`src/rtl/cic_cfg_master_if.sv`:
```
// Host request/status lines plus the shared per-target CIC config bus for cic_cfg_master.
// master = the configuration initiator's view; slave = the host and CIC stage side.
interface cic_cfg_master_if #(
    parameter int NUM_TARGETS           = 3,
    parameter int CIC_CONFIG_DATA_WIDTH = 16
);
    logic                             Cfg_Req;
    logic [CIC_CONFIG_DATA_WIDTH-1:0] Cfg_Data;
    logic [NUM_TARGETS-1:0]           Cfg_Mask;
    logic                             Cfg_Ready;
    logic                             Cfg_Done;
    logic                             Cfg_Err;
    logic [NUM_TARGETS-1:0]           Err_Mask;
    logic [NUM_TARGETS-1:0]           Ack_Seen;
    logic [NUM_TARGETS-1:0]           isConfig;
    logic [CIC_CONFIG_DATA_WIDTH-1:0] Data_Config_Out;
    logic [NUM_TARGETS-1:0]           isCOnfigACK;
    logic [NUM_TARGETS-1:0]           isConfigDone;

    modport master (
        input  Cfg_Req, Cfg_Data, Cfg_Mask, isCOnfigACK, isConfigDone,
        output Cfg_Ready, Cfg_Done, Cfg_Err, Err_Mask, Ack_Seen, isConfig, Data_Config_Out
    );

    modport slave (
        output Cfg_Req, Cfg_Data, Cfg_Mask, isCOnfigACK, isConfigDone,
        input  Cfg_Ready, Cfg_Done, Cfg_Err, Err_Mask, Ack_Seen, isConfig, Data_Config_Out
    );
endinterface

```
`src/rtl/cic_cfg_master.sv`:
```
// Configuration initiator: pulses isConfig to the masked CIC stages and collects their Done under a timeout.
// Optional macro CIC_CFG_RETRY_EN: one re-pulse of the still-missing targets before reporting failure.
module cic_cfg_master #(
    parameter int NUM_TARGETS           = 3,
    parameter int CIC_CONFIG_DATA_WIDTH = 16,
    parameter int TIMEOUT_CYCLES        = 64
) (
    input logic               CLK,
    input logic               RST,
    cic_cfg_master_if.master  bus
);
    localparam int TW = (TIMEOUT_CYCLES > 1) ? $clog2(TIMEOUT_CYCLES) : 1;
    localparam logic [TW-1:0] T_LAST = TW'(TIMEOUT_CYCLES - 1);

    typedef enum logic [2:0] {
        S_IDLE,
        S_PULSE,
        S_WAIT,
        S_DONE,
        S_FAIL
    } state_t;

    state_t                           state_q, state_d;
    logic [CIC_CONFIG_DATA_WIDTH-1:0] data_q, data_d;
    logic [NUM_TARGETS-1:0]           mask_q, mask_d;
    logic [NUM_TARGETS-1:0]           pulse_q, pulse_d;
    logic [NUM_TARGETS-1:0]           done_seen_q, done_seen_d;
    logic [NUM_TARGETS-1:0]           ack_seen_q, ack_seen_d;
    logic [NUM_TARGETS-1:0]           err_mask_q, err_mask_d;
    logic [TW-1:0]                    timer_q, timer_d;
    logic [NUM_TARGETS-1:0]           done_now;
`ifdef CIC_CFG_RETRY_EN
    logic                             retry_q, retry_d;
`endif

    always_ff @(posedge CLK or posedge RST) begin
        if (RST) begin
            state_q     <= S_IDLE;
            data_q      <= '0;
            mask_q      <= '0;
            pulse_q     <= '0;
            done_seen_q <= '0;
            ack_seen_q  <= '0;
            err_mask_q  <= '0;
            timer_q     <= '0;
`ifdef CIC_CFG_RETRY_EN
            retry_q     <= 1'b0;
`endif
        end else begin
            state_q     <= state_d;
            data_q      <= data_d;
            mask_q      <= mask_d;
            pulse_q     <= pulse_d;
            done_seen_q <= done_seen_d;
            ack_seen_q  <= ack_seen_d;
            err_mask_q  <= err_mask_d;
            timer_q     <= timer_d;
`ifdef CIC_CFG_RETRY_EN
            retry_q     <= retry_d;
`endif
        end
    end

    always_comb begin
        state_d     = state_q;
        data_d      = data_q;
        mask_d      = mask_q;
        pulse_d     = pulse_q;
        done_seen_d = done_seen_q;
        ack_seen_d  = ack_seen_q;
        err_mask_d  = err_mask_q;
        timer_d     = timer_q;
`ifdef CIC_CFG_RETRY_EN
        retry_d     = retry_q;
`endif
        // Done seen this very cycle counts, so it wins over an expiring timer.
        done_now    = done_seen_q | (bus.isConfigDone & mask_q);

        case (state_q)
            S_IDLE: begin
                if (bus.Cfg_Req) begin
                    data_d      = bus.Cfg_Data;
                    mask_d      = bus.Cfg_Mask;
                    pulse_d     = bus.Cfg_Mask;
                    done_seen_d = '0;
                    ack_seen_d  = '0;
                    err_mask_d  = '0;
`ifdef CIC_CFG_RETRY_EN
                    retry_d     = 1'b0;
`endif
                    state_d     = (bus.Cfg_Mask == '0) ? S_DONE : S_PULSE;
                end
            end
            S_PULSE: begin
                done_seen_d = done_now;
                ack_seen_d  = ack_seen_q | (bus.isCOnfigACK & mask_q);
                timer_d     = '0;
                state_d     = S_WAIT;
            end
            S_WAIT: begin
                done_seen_d = done_now;
                ack_seen_d  = ack_seen_q | (bus.isCOnfigACK & mask_q);
                timer_d     = timer_q + 1'b1;
                if (done_now == mask_q) begin
                    state_d = S_DONE;
                end else if (timer_q == T_LAST) begin
`ifdef CIC_CFG_RETRY_EN
                    if (!retry_q) begin
                        retry_d = 1'b1;
                        pulse_d = mask_q & ~done_now;
                        state_d = S_PULSE;
                    end else begin
                        err_mask_d = mask_q & ~done_now;
                        state_d    = S_FAIL;
                    end
`else
                    err_mask_d = mask_q & ~done_now;
                    state_d    = S_FAIL;
`endif
                end
            end
            S_DONE:  state_d = S_IDLE;
            S_FAIL:  state_d = S_IDLE;
            default: state_d = S_IDLE;
        endcase
    end

    // isConfig comes straight from the PULSE state, so it can never stay high two cycles in a row.
    assign bus.Cfg_Ready       = (state_q == S_IDLE);
    assign bus.Cfg_Done        = (state_q == S_DONE);
    assign bus.Cfg_Err         = (state_q == S_FAIL);
    assign bus.isConfig        = (state_q == S_PULSE) ? pulse_q : '0;
    assign bus.Data_Config_Out = data_q;
    assign bus.Ack_Seen        = ack_seen_q;
    assign bus.Err_Mask        = err_mask_q;
endmodule

```
`src/flat_wrapper.sv`:
```
// flat-port wrapper written by rule: the top's interface ports become plain ports
module cic_cfg_master_flat 
#(
    parameter int NUM_TARGETS           = 3,
    parameter int CIC_CONFIG_DATA_WIDTH = 16,
    parameter int TIMEOUT_CYCLES        = 64
)
  (CLK, RST, bus_Cfg_Req, bus_Cfg_Data, bus_Cfg_Mask, bus_isCOnfigACK, bus_isConfigDone, bus_Cfg_Ready, bus_Cfg_Done, bus_Cfg_Err, bus_Err_Mask, bus_Ack_Seen, bus_isConfig, bus_Data_Config_Out);
  cic_cfg_master_if #(.NUM_TARGETS(NUM_TARGETS), .CIC_CONFIG_DATA_WIDTH(CIC_CONFIG_DATA_WIDTH)) bus_i ();
  input logic CLK;
  input logic RST;
  input wire logic [$bits(bus_i.Cfg_Req)-1:0] bus_Cfg_Req;
  input wire logic [$bits(bus_i.Cfg_Data)-1:0] bus_Cfg_Data;
  input wire logic [$bits(bus_i.Cfg_Mask)-1:0] bus_Cfg_Mask;
  input wire logic [$bits(bus_i.isCOnfigACK)-1:0] bus_isCOnfigACK;
  input wire logic [$bits(bus_i.isConfigDone)-1:0] bus_isConfigDone;
  output wire logic [$bits(bus_i.Cfg_Ready)-1:0] bus_Cfg_Ready;
  output wire logic [$bits(bus_i.Cfg_Done)-1:0] bus_Cfg_Done;
  output wire logic [$bits(bus_i.Cfg_Err)-1:0] bus_Cfg_Err;
  output wire logic [$bits(bus_i.Err_Mask)-1:0] bus_Err_Mask;
  output wire logic [$bits(bus_i.Ack_Seen)-1:0] bus_Ack_Seen;
  output wire logic [$bits(bus_i.isConfig)-1:0] bus_isConfig;
  output wire logic [$bits(bus_i.Data_Config_Out)-1:0] bus_Data_Config_Out;
  assign bus_i.Cfg_Req = bus_Cfg_Req;
  assign bus_i.Cfg_Data = bus_Cfg_Data;
  assign bus_i.Cfg_Mask = bus_Cfg_Mask;
  assign bus_i.isCOnfigACK = bus_isCOnfigACK;
  assign bus_i.isConfigDone = bus_isConfigDone;
  assign bus_Cfg_Ready = bus_i.Cfg_Ready;
  assign bus_Cfg_Done = bus_i.Cfg_Done;
  assign bus_Cfg_Err = bus_i.Cfg_Err;
  assign bus_Err_Mask = bus_i.Err_Mask;
  assign bus_Ack_Seen = bus_i.Ack_Seen;
  assign bus_isConfig = bus_i.isConfig;
  assign bus_Data_Config_Out = bus_i.Data_Config_Out;
  cic_cfg_master #(.NUM_TARGETS(NUM_TARGETS), .CIC_CONFIG_DATA_WIDTH(CIC_CONFIG_DATA_WIDTH), .TIMEOUT_CYCLES(TIMEOUT_CYCLES)) u_core (.CLK(CLK), .RST(RST), .bus(bus_i));
endmodule
```
`config.mk`:
```
export PLATFORM = asap7
export DESIGN_NAME = cic_cfg_master_flat
export DESIGN_NICKNAME = d
export VERILOG_FILES = /design/src/rtl/cic_cfg_master_if.sv /design/src/rtl/cic_cfg_master.sv /design/src/flat_wrapper.sv
export SDC_FILE = /design/constraint.sdc
export NUM_CORES = 1
export LEC_CHECK = 0
export ABC_AREA = 1
export BUFFER_PORTS_ARGS = -buffer_cell BUFx2_ASAP7_75t_R
export CORE_ASPECT_RATIO = 0.75
export CORE_MARGIN = 3
export CORE_UTILIZATION = 51
export CORNER = BC
export CTS_BUF_LIST = BUFx4_ASAP7_75t_R BUFx8_ASAP7_75t_R
export DETAILED_ROUTE_END_ITERATION = 10
export PLACE_DENSITY = 0.78
export SYNTH_ARGS = -nofsm -noshare
export SYNTH_HDL_FRONTEND = slang
export SYNTH_SLANG_ARGS = --single-unit
```
`constraint.sdc`:
```
# times in ps, capacitances in fF
create_clock -name CLK -period 210 [get_ports CLK]
set_input_delay 0 -clock CLK [delete_from_list [all_inputs] [get_ports CLK]]
set_output_delay 0 -clock CLK [all_outputs]
set_load 5 [all_outputs]
```
==> impl_metrics.toml, run 1 <==
[pwr]
finalPower_mw = 1.48
p_leak_nw = 18.2
irDropWorstVdd_mv = 17.9
powerDensity_nw_per_um2 = 37800

[clocking]
cts-root-buf = "BUFx4"
cts-resized-gates = 0
cts_sinks = 37
worstSkewPairLatency_ps = 41
cts_setup_buffers = 0
htree_levels = 2
cts_buffer_depth = 2
clk_pin_slew_ps = 16
cts_buffers = 5
cts_tree = "done"

[placed_design]
dp_hpwl_um = 526
dp_slack_ps = 32.1
port_buffers = 55
globalplace.congestion = 0.538

[detailed_routing]
drt-pass1-iter-count = 4
wl_um = 702
wl_m4_um = 118
post-route-drc-count = 0
route.vias.total = 2313
routedWlPerCell_um = 1.78
routed-wl-m3_um = 302
m2_length_um = 231
viasPerCell = 5.87
drtIter0Drc = 78
postRouteAntennaNets = 0

[logic_synthesis]
synth_area_leader_cell = "DFFASRHQNx1"
synth_xor_area_frac = 0
avgSynthCellArea_um2 = 0.139
synthAdderAreaFrac = 0
synth_area_leaders = "DFFASRHQNx1, AND3x1, AO21x1"
synth_simple_gate_area_share = 0.247
synth_cell_types = 27
yosys.area.top_type_share = 0.492
yosysMostFrequentCell = "INVx1"
ys_async_sr_fraction = 1.00
synth_comb_area_leader = "simple AND/OR/NAND/NOR gates"
synth_common_cells = "INVx1, DFFASRHQNx1, AND3x1"
netlist_instances = 205
yosysWarnings = 1
synthFlopType = "DFFASRHQNx1"
synth_compound_area_frac = 0.166
synth_area_um2 = 28.5
ys_seq_elements = 37
seq_area_frac_synth = 0.492

[critical_path]
cp.required_ps = 238
endpoint_kind = "register"
rrSetupSlack_ps = 30
critPathLaunch = "u_core.state_q[0]$_DFFE_PP0P_"
cp_top_family = "simple AND/OR/NAND/NOR gates"
max_stage_delay_ps = 53
startpoint_type = "register"
crit_path_cell_trace = "INVx1 > AND3x2 > NOR2x2 > INVx2 > AND3x1 > OA21x2"
critical_path_class = "reg2reg"
r2r_cells = 6
crit_buf_inv = 2
cp.arrival_ps = 208
critPathMaxFanout = 8
rr_startpoint = "u_core.state_q[0]$_DFFE_PP0P_"
critical_path_depth = 6
slowest_stage = "DFFASRHQNx1"

[final_layout]
n_antenna_cell = 0
multi_input_area_um2 = 11.8
final_nets = 377
regArea_um2 = 14.0
drive_gt1_frac = 0.399
syn_to_final_growth_pct = 37.5
fill_cells = 286

[global_routing]
grt_max_degree = 38
grt_pass1_wl_mm = 1.11
grt_pass1_vias = 2232
grt_overflow = 0
grt_use_total = 0.0475

[sta]
setup_violations = 0
hold_viol_final = 0
finalWorstSetupSlack_ps = 30.0
finalSetupTns_ps = 0
slew_headroom = 0.698
fin_crit_sh = 0.857
finalClockSkew_ps = 2.72
worst_pin_slew_ps = 96.5
min_period_ps = 180
grt_setup_unrepaired = "no"
clock.fmax_mhz = 5550
finalMaxSlewViolations = 0

[hold_path]
worstHoldStart = "bus_isConfigDone[1]"
hold_depth = 4
hold_class = "in2reg"

[floorplanning]
initial_utilization = 0.535
fp.dieW_um = 14.6
io_pins = 56
die_area_um2 = 183
die_h_um = 12.5
row_count = 23
core-area_um2 = 53.3

[flow_run]
cap_violations = 0

[run_status]
status = "complete, no violations"
==> repair_timing <==
action | in CTS | in global routing
endpoints found under the hold margin | 66 | 0
hold buffers | 50 | 0
setup endpoints to repair | 0 | 0
==> worst reg2reg max path, stage delays in order, from the launching register on <==
cell and delay [ps]:
DFFASRHQNx1 53, INVx1 15, AND3x2 31, NOR2x2 16, INVx2 16, AND3x1 22
OA21x2 16
==> final timing paths <==
path                                                        endpoint
setup / recovery                  u_core.bus.Ack_Seen[2]$_DFFE_PP0P_
max in group asynchronous              u_core.pulse_q[0]$_DFFE_PP0P_
hold / removal                     u_core.done_seen_q[1]$_DFFE_PP0P_
min in group asynchronous  u_core.bus.Data_Config_Out[9]$_DFFE_PP0P_
setup reg to reg                  u_core.bus.Ack_Seen[2]$_DFFE_PP0P_
hold reg to reg                   u_core.bus.Err_Mask[0]$_DFFE_PP0P_
==> routing by layer <==
| layer | up-vias | share of wire | GRT usage |
|---|---|---|---|
| M6 | 0 | 0 | 0 |
| M7 | - | 0 | 0 |
| M4 | 36 | 0.17 | 0.0375 |
| M1 | 907 | - | - |
| M5 | 2 | 0.070 | 0.0195 |
| M3 | 174 | 0.43 | 0.0860 |
| M2 | 1194 | 0.33 | 0.0918 |
==> layout make-up <==
type / count / share of cell area
Tie cell: 37 / 0.0413
Inverter: 43 / 0.0498
Tap cell: 46 / 0.0342
Sequential cell: 37 / 0.358
Multi-Input combinational cell: 117 / 0.300
Clock inverter: 1 / 0.00149
Timing Repair Buffer: 108 / 0.202
Clock buffer: 5 / 0.0130
==> report_power, final <==
group | switching (mW) | internal, mW | leakage, nW
logic | 0.540 | 0.335 | 13.7
clock network | 0.0825 | 0.0588 | 0.413
registers | 0.0642 | 0.401 | 4.10
==> kinds of logic (layout without fill, tap and decap cells) <==
kind of cell,count (synthesis),in the layout
AND/OR/NAND/NOR,70,70
flip-flops,37,37
other,1,37
buffers and inverters,50,157
AO/OA/AOI/OAI,47,47
==> placed cells by master, fill, tap and decap left out, drive strengths merged <==
| cell | count |
|---|---|
| OA211 | 1 |
| OR2 | 2 |
| AOI22 | 1 |
| DFFASRHQN | 37 |
| AO21 | 24 |
| AO22 | 1 |
| OR4 | 2 |
| OAI21 | 10 |
| NOR2 | 10 |
| AND2 | 7 |
| AND3 | 29 |
| TIEHI | 37 |
| NAND2 | 13 |
| INV | 44 |
| NOR3 | 3 |
| NAND3 | 4 |
| AOI21 | 1 |
| OA21 | 6 |
| BUF | 113 |
| AO32 | 3 |
==> through the flow <==
stage / hold WS, ps / cell area, µm² / instances / utilization
after global placement: 23.2 / 35.0 / 338 / 0.656
after CTS: 0.158 / 39.2 / 394 / 0.735
after global routing: 0.256 / 39.2 / 394 / 0.735
after floorplan: 11.2 / 30.1 / 241 / -
final: 0.530 / 39.2 / 394 / 0.735
after detailed placement: 23.6 / 35.0 / 338 / 0.656
==> flip-flops by register name (all words and copies together) (netlist names) <==
register                    flops
u_core.state_q                  3
u_core.done_seen_q              3
u_core.bus.Ack_Seen             3
u_core.bus.Data_Config_Out     16
u_core.timer_q                  6
u_core.pulse_q                  3
u_core.bus.Err_Mask             3
Power figures use the tool's default switching activity.
==> inputs of run 2 (changes only) <==
Settings changed: ABC_AREA 1 to default, CORE_UTILIZATION 51 to 40, PLACE_DENSITY 0.78 to default.
==> impl_metrics.toml, run 2 <==
[pwr]
powerDensity_nw_per_um2 = 40300
finalPower_mw = 1.63
switching_share = 0.409
clkPwrFrac = 0.108
combPwrFrac = 0.599
switchingPower_mw = 0.667
p_leak_nw = 19.3
irDropWorstVdd_mv = 8.75
p_seq_frac = 0.293
internal_power_mw = 0.963

[final_layout]
multi_input_area_um2 = 11.1
n_antenna_cell = 0
final_common_cell = "BUFx2"
final_cell_mix = "BUFx2, DFFASRHQNx1, TIEHIx1"
largest_reg_flops = 16
final_nets = 389
drive_gt1_frac = 0.507
fill_cells = 358
syn_to_final_growth_pct = 45.7
fin_area_um2 = 40.4
regArea_um2 = 14.0

[hold_path]
hold_class = "in2async"

[detailed_routing]
m2_length_um = 278
route.vias.total = 2451
postRouteAntennaNets = 0
drt-pass1-iter-count = 2
drtIter0Drc = 46
viasPerCell = 5.96
routedWlPerCell_um = 1.90
wl_m4_um = 130
routed-wl-m3_um = 336
wl_um = 781
post-route-drc-count = 0

[floorplanning]
fp.dieW_um = 15.6
row_count = 25
die_area_um2 = 206
initial_utilization = 0.430
core-area_um2 = 64.5
io_pins = 56
die_h_um = 13.2

[sta]
min_period_ps = 198
setup_violations = 0
grt_setup_unrepaired = "no"
finalMaxSlewViolations = 0
fin_crit_sh = 0.944
finalSetupTns_ps = 0
clock.fmax_mhz = 5040
worst_pin_slew_ps = 95.9
slew_headroom = 0.700
finalWorstSetupSlack_ps = 11.8
finalClockSkew_ps = 2.68
hold_viol_final = 0

[critical_path]
cp_top_family = "flip-flops"
crit_buf_inv = 2
critical_path_class = "reg2reg"
max_stage_delay_ps = 62
critPathMaxFanout = 17
endpoint_kind = "register"
cp.arrival_ps = 227
crit_path_cell_trace = "AND3x1 > NAND2x1 > BUFx3 > OA21x2 > BUFx2"
startpoint_type = "register"
cp.required_ps = 239
slowest_stage = "DFFASRHQNx1"

[global_routing]
grt_use_total = 0.0456
grt_max_degree = 38
grt_overflow = 0
grt_pass1_wl_mm = 1.20
grt_pass1_vias = 2336

[clocking]
cts_buffers = 5
cts-root-buf = "BUFx4"
clk_pin_slew_ps = 16
worstSkewPairLatency_ps = 41
cts_sinks = 37
cts_tree = "done"
htree_levels = 2
cts_buffer_depth = 2
cts-resized-gates = 0

[run_status]
status = "complete, no violations"

[logic_synthesis]
synthFlopType = "DFFASRHQNx1"
synth_compound_area_frac = 0.242
synth_comb_area_leader = "compound AO/OA/AOI/OAI gates"
synth_common_cells = "DFFASRHQNx1, INVx1, OA21x2"
synthAdderAreaFrac = 0
yosys.area.top_type_share = 0.506
ys_seq_elements = 37
synth_area_leader_cell = "DFFASRHQNx1"
avgSynthCellArea_um2 = 0.142
synth_xor_area_frac = 0.00578
yosysMostFrequentCell = "DFFASRHQNx1"
ys_async_sr_fraction = 1.00
synth_cell_types = 28
synth_simple_gate_area_share = 0.151
yosysWarnings = 1
synth_area_leaders = "DFFASRHQNx1, OA21x2, AO21x1"
netlist_instances = 196
seq_area_frac_synth = 0.506
synth_area_um2 = 27.7

[placed_design]
dp_slack_ps = 18.3
postPlaceCellArea_um2 = 34.3
globalplace.congestion = 0.528
port_buffers = 55
dp_hpwl_um = 555

[flow_run]
cap_violations = 0
==> run 2: changes by cell type after synthesis, sizes merged, moves of 3 or more <==
cell   change
OA21      +22
AND3      -18
OR3        +9
NAND2      -8
INV        -7
BUF        +5
NOR2       -5
OAI21      -5
AND2       -3
AO21       -3
NAND3      -3
OA211      +3
==> run 2: cell type report <==
type                    instances  area share
flip-flops and latches         37       0.347
multi-input cells             110       0.274
repair buffers                134       0.245
tie cells                      37      0.0400
inverters                      36      0.0389
well taps                      50      0.0361
clock buffers                   7      0.0195
==> run 2: final timing paths <==
| check | startpoint | end | slack [ps] | depth (start not counted) |
|---|---|---|---|---|
| worst max register to register | u_core.state_q[0]$_DFFE_PP0P_ | u_core.bus.Data_Config_Out[14]$_DFFE_PP0P_ | 12 | 5 |
| min in group CLK | bus_Cfg_Mask[2] | u_core.state_q[1]$_DFFE_PP0P_ | 5 | 5 |
| max in group asynchronous | RST | u_core.bus.Data_Config_Out[2]$_DFFE_PP0P_ | 177 | 5 |
| worst min register to register | u_core.timer_q[5]$_DFFE_PP0P_ | u_core.timer_q[5]$_DFFE_PP0P_ | 43 | 1 |
| worst min-delay path | RST | u_core.bus.Data_Config_Out[5]$_DFFE_PP0P_ | 4 | 5 |
| worst max-delay path | u_core.state_q[0]$_DFFE_PP0P_ | u_core.bus.Data_Config_Out[14]$_DFFE_PP0P_ | 12 | 5 |
==> run 2: through the flow <==
stage / util / hold WS, ps / cells
after global placement: 0.532 / 16.4 / 331
final: 0.627 / 4.48 / 411
after CTS: 0.624 / 4.79 / 409
after floorplan: - / 4.88 / 232
after detailed placement: 0.532 / 16.6 / 331
after global routing: 0.627 / 4.60 / 411
==> run 2: power by group through the flow <==
| stage | clock (mW) | sequential (mW) | combinational (mW) |
|---|---|---|---|
| 2_1_floorplan | 0 | 0.469 | 0.721 |
| 3_3_place_gp | 0 | 0.484 | 0.872 |
| 3_5_place_dp | 0 | 0.485 | 0.875 |
| 4_1_cts | 0.177 | 0.479 | 0.980 |
| 5_1_grt | 0.187 | 0.484 | 1.02 |
| 6_report | 0.176 | 0.478 | 0.976 |
==> run 2: cell families after synthesis <==
family,after synthesis
compound gates,65
xor+xnor,1
buf+inv,48
flops,37
other cells,1
simple gates,44
==> run 2: worst reg2reg max path, delay by kind of cell, from the launching register on <==
kind	cells	stage delay [ps]
flops	1	62
simple gates	2	53
buf+inv	2	45
compound gates	1	27
==> run 2: what timing repair did <==
item,in CTS,in global routing
endpoints found under the hold margin,64,0
hold buffers,71,0
setup endpoints to repair,0,2
setup buffers,0,2
==> run 2: per-layer routing <==
metal	global-route usage	share of wire	vias up
M7	0	0	-
M6	0	0	0
M5	0.0151	0.046	0
M4	0.0367	0.17	31
M3	0.0817	0.43	151
M2	0.0912	0.36	1319
M1	-	-	950
==> inputs of run 3 (changes only) <==
Settings changed: CELL_PAD_IN_SITES_DETAIL_PLACEMENT from default to 1, CELL_PAD_IN_SITES_GLOBAL_PLACEMENT from default to 2, CORE_UTILIZATION 40 to 36, PLACE_DENSITY from default to 0.87, SKIP_CTS_REPAIR_TIMING from default to 1.
==> impl_metrics.toml, run 3 (synthesis gave the netlist of run 2 again) <==
[final_layout]
drive_gt1_frac = 0.504
final_nets = 387
syn_to_final_growth_pct = 45.5
final_cell_mix = "BUFx2, DFFASRHQNx1, TIEHIx1"
n_antenna_cell = 0
final_common_cell = "BUFx2"
largest_reg_flops = 16

[detailed_routing]
route.vias.total = 2448
post-route-drc-count = 0
routedWlPerCell_um = 1.96
viasPerCell = 5.93
routed-wl-m3_um = 348
postRouteAntennaNets = 0
drtIter0Drc = 80
wl_m4_um = 121
drt-pass1-iter-count = 3
m2_length_um = 289
wl_um = 809

[sta]
clock.fmax_mhz = 5140
fin_crit_sh = 0.926
slew_headroom = 0.720
finalSetupTns_ps = 0
hold_viol_final = 0
worst_pin_slew_ps = 89.6
grt_setup_unrepaired = "no"
finalClockSkew_ps = 1.81
whs_ps = 5.15
finalMaxSlewViolations = 0
setup_violations = 0
min_period_ps = 194

[global_routing]
m3_usage = 0.0620
grt_max_degree = 38
grt_pass1_vias = 1979
grt_overflow = 0
grt_use_total = 0.0395
gr-usage-m4 = 0.0396
use_m2 = 0.0787
grt_pass1_wl_mm = 1.10
busiest_layer = "M2"

[placed_design]
globalplace.congestion = 0.528
dp_hpwl_um = 567
port_buffers = 55

[floorplanning]
die_area_um2 = 220
fp.dieW_um = 16.1
core-area_um2 = 73.6
io_pins = 56
die_h_um = 13.6
initial_utilization = 0.377
row_count = 27

[critical_path]
cp.required_ps = 248
critPathLaunch = "u_core.timer_q[2]$_DFFE_PP0P_"
cp.arrival_ps = 233
startpoint_type = "register"
rr_startpoint = "u_core.timer_q[2]$_DFFE_PP0P_"
critical_path_class = "reg2reg"
endpoint_kind = "register"
critPathMaxFanout = 7

[pwr]
finalPower_mw = 1.63
irDropWorstVdd_mv = 11.1
p_leak_nw = 19.1
powerDensity_nw_per_um2 = 40500

[clocking]
cts_sinks = 37
htree_levels = 2
clk_pin_slew_ps = 16
cts-root-buf = "BUFx4"
worstSkewPairLatency_ps = 41
cts_buffer_depth = 2
cts_buffers = 5
cts_tree = "done"

[hold_path]
hold_class = "in2reg"
worstHoldStart = "bus_Cfg_Mask[0]"

[run_status]
status = "complete, no violations"

[flow_run]
cap_violations = 0
[run 3: cell types whose count changed in the layout (fill, tap and decap cells not counted), sizes merged]
| cell | before | now |
|---|---|---|
| BUF | 141 | 139 |
[run 3: cell type report]
type / instances / area [µm²]
inverter: 36 / 1.57
tap: 54 / 1.57
tie: 37 / 1.62
sequential: 37 / 14.0
clock buffer: 7 / 0.787
timing repair buffer: 132 / 9.71
fill: 578 / 33.2
multi-input combinational: 110 / 11.1
[run 3: path summary, 6_finish.rpt]
| path | end | cells past startpoint | slack (ps) |
|---|---|---|---|
| worst max-delay path | u_core.bus.Err_Mask[2]$_DFFE_PP0P_ | 4 | 16 |
| worst min-delay path | u_core.state_q[1]$_DFFE_PP0P_ | 5 | 5 |
| worst max register to register | u_core.bus.Err_Mask[2]$_DFFE_PP0P_ | 4 | 16 |
| worst min register to register | u_core.timer_q[5]$_DFFE_PP0P_ | 1 | 42 |
| max in group asynchronous | u_core.done_seen_q[1]$_DFFE_PP0P_ | 5 | 178 |
| min in group asynchronous | u_core.bus.Data_Config_Out[3]$_DFFE_PP0P_ | 5 | 6 |
[run 3: through the flow]
step / cell area [µm²] / util / cells / worst slack, ps
2_1_floorplan: 29.3 / - / 232 / 25.4
3_3_place_gp: 34.4 / 0.467 / 335 / 19.3
3_5_place_dp: 34.4 / 0.467 / 335 / 17.3
4_1_cts: 35.2 / 0.478 / 342 / 16.0
5_1_grt: 40.4 / 0.548 / 413 / 12.5
6_report: 40.4 / 0.548 / 413 / 15.5
[run 3: layer usage]
metal / vias up / share of wire
M7: - / 0
M1: 946 / -
M4: 28 / 0.15
M6: 0 / 0
M5: 0 / 0.062
M3: 125 / 0.43
M2: 1349 / 0.36
[run 3: report_power, final]
| part | internal, mW | switching, mW |
|---|---|---|
| logic | 0.464 | 0.518 |
| clock network | 0.0896 | 0.0831 |
| registers | 0.412 | 0.0679 |
[run 3: worst max-delay path: stages (launching register included)]
cell and delay (ps):
DFFASRHQNx1 52, OR4x2 43, OR3x1 39, OA211x2 31, AO221x2 25
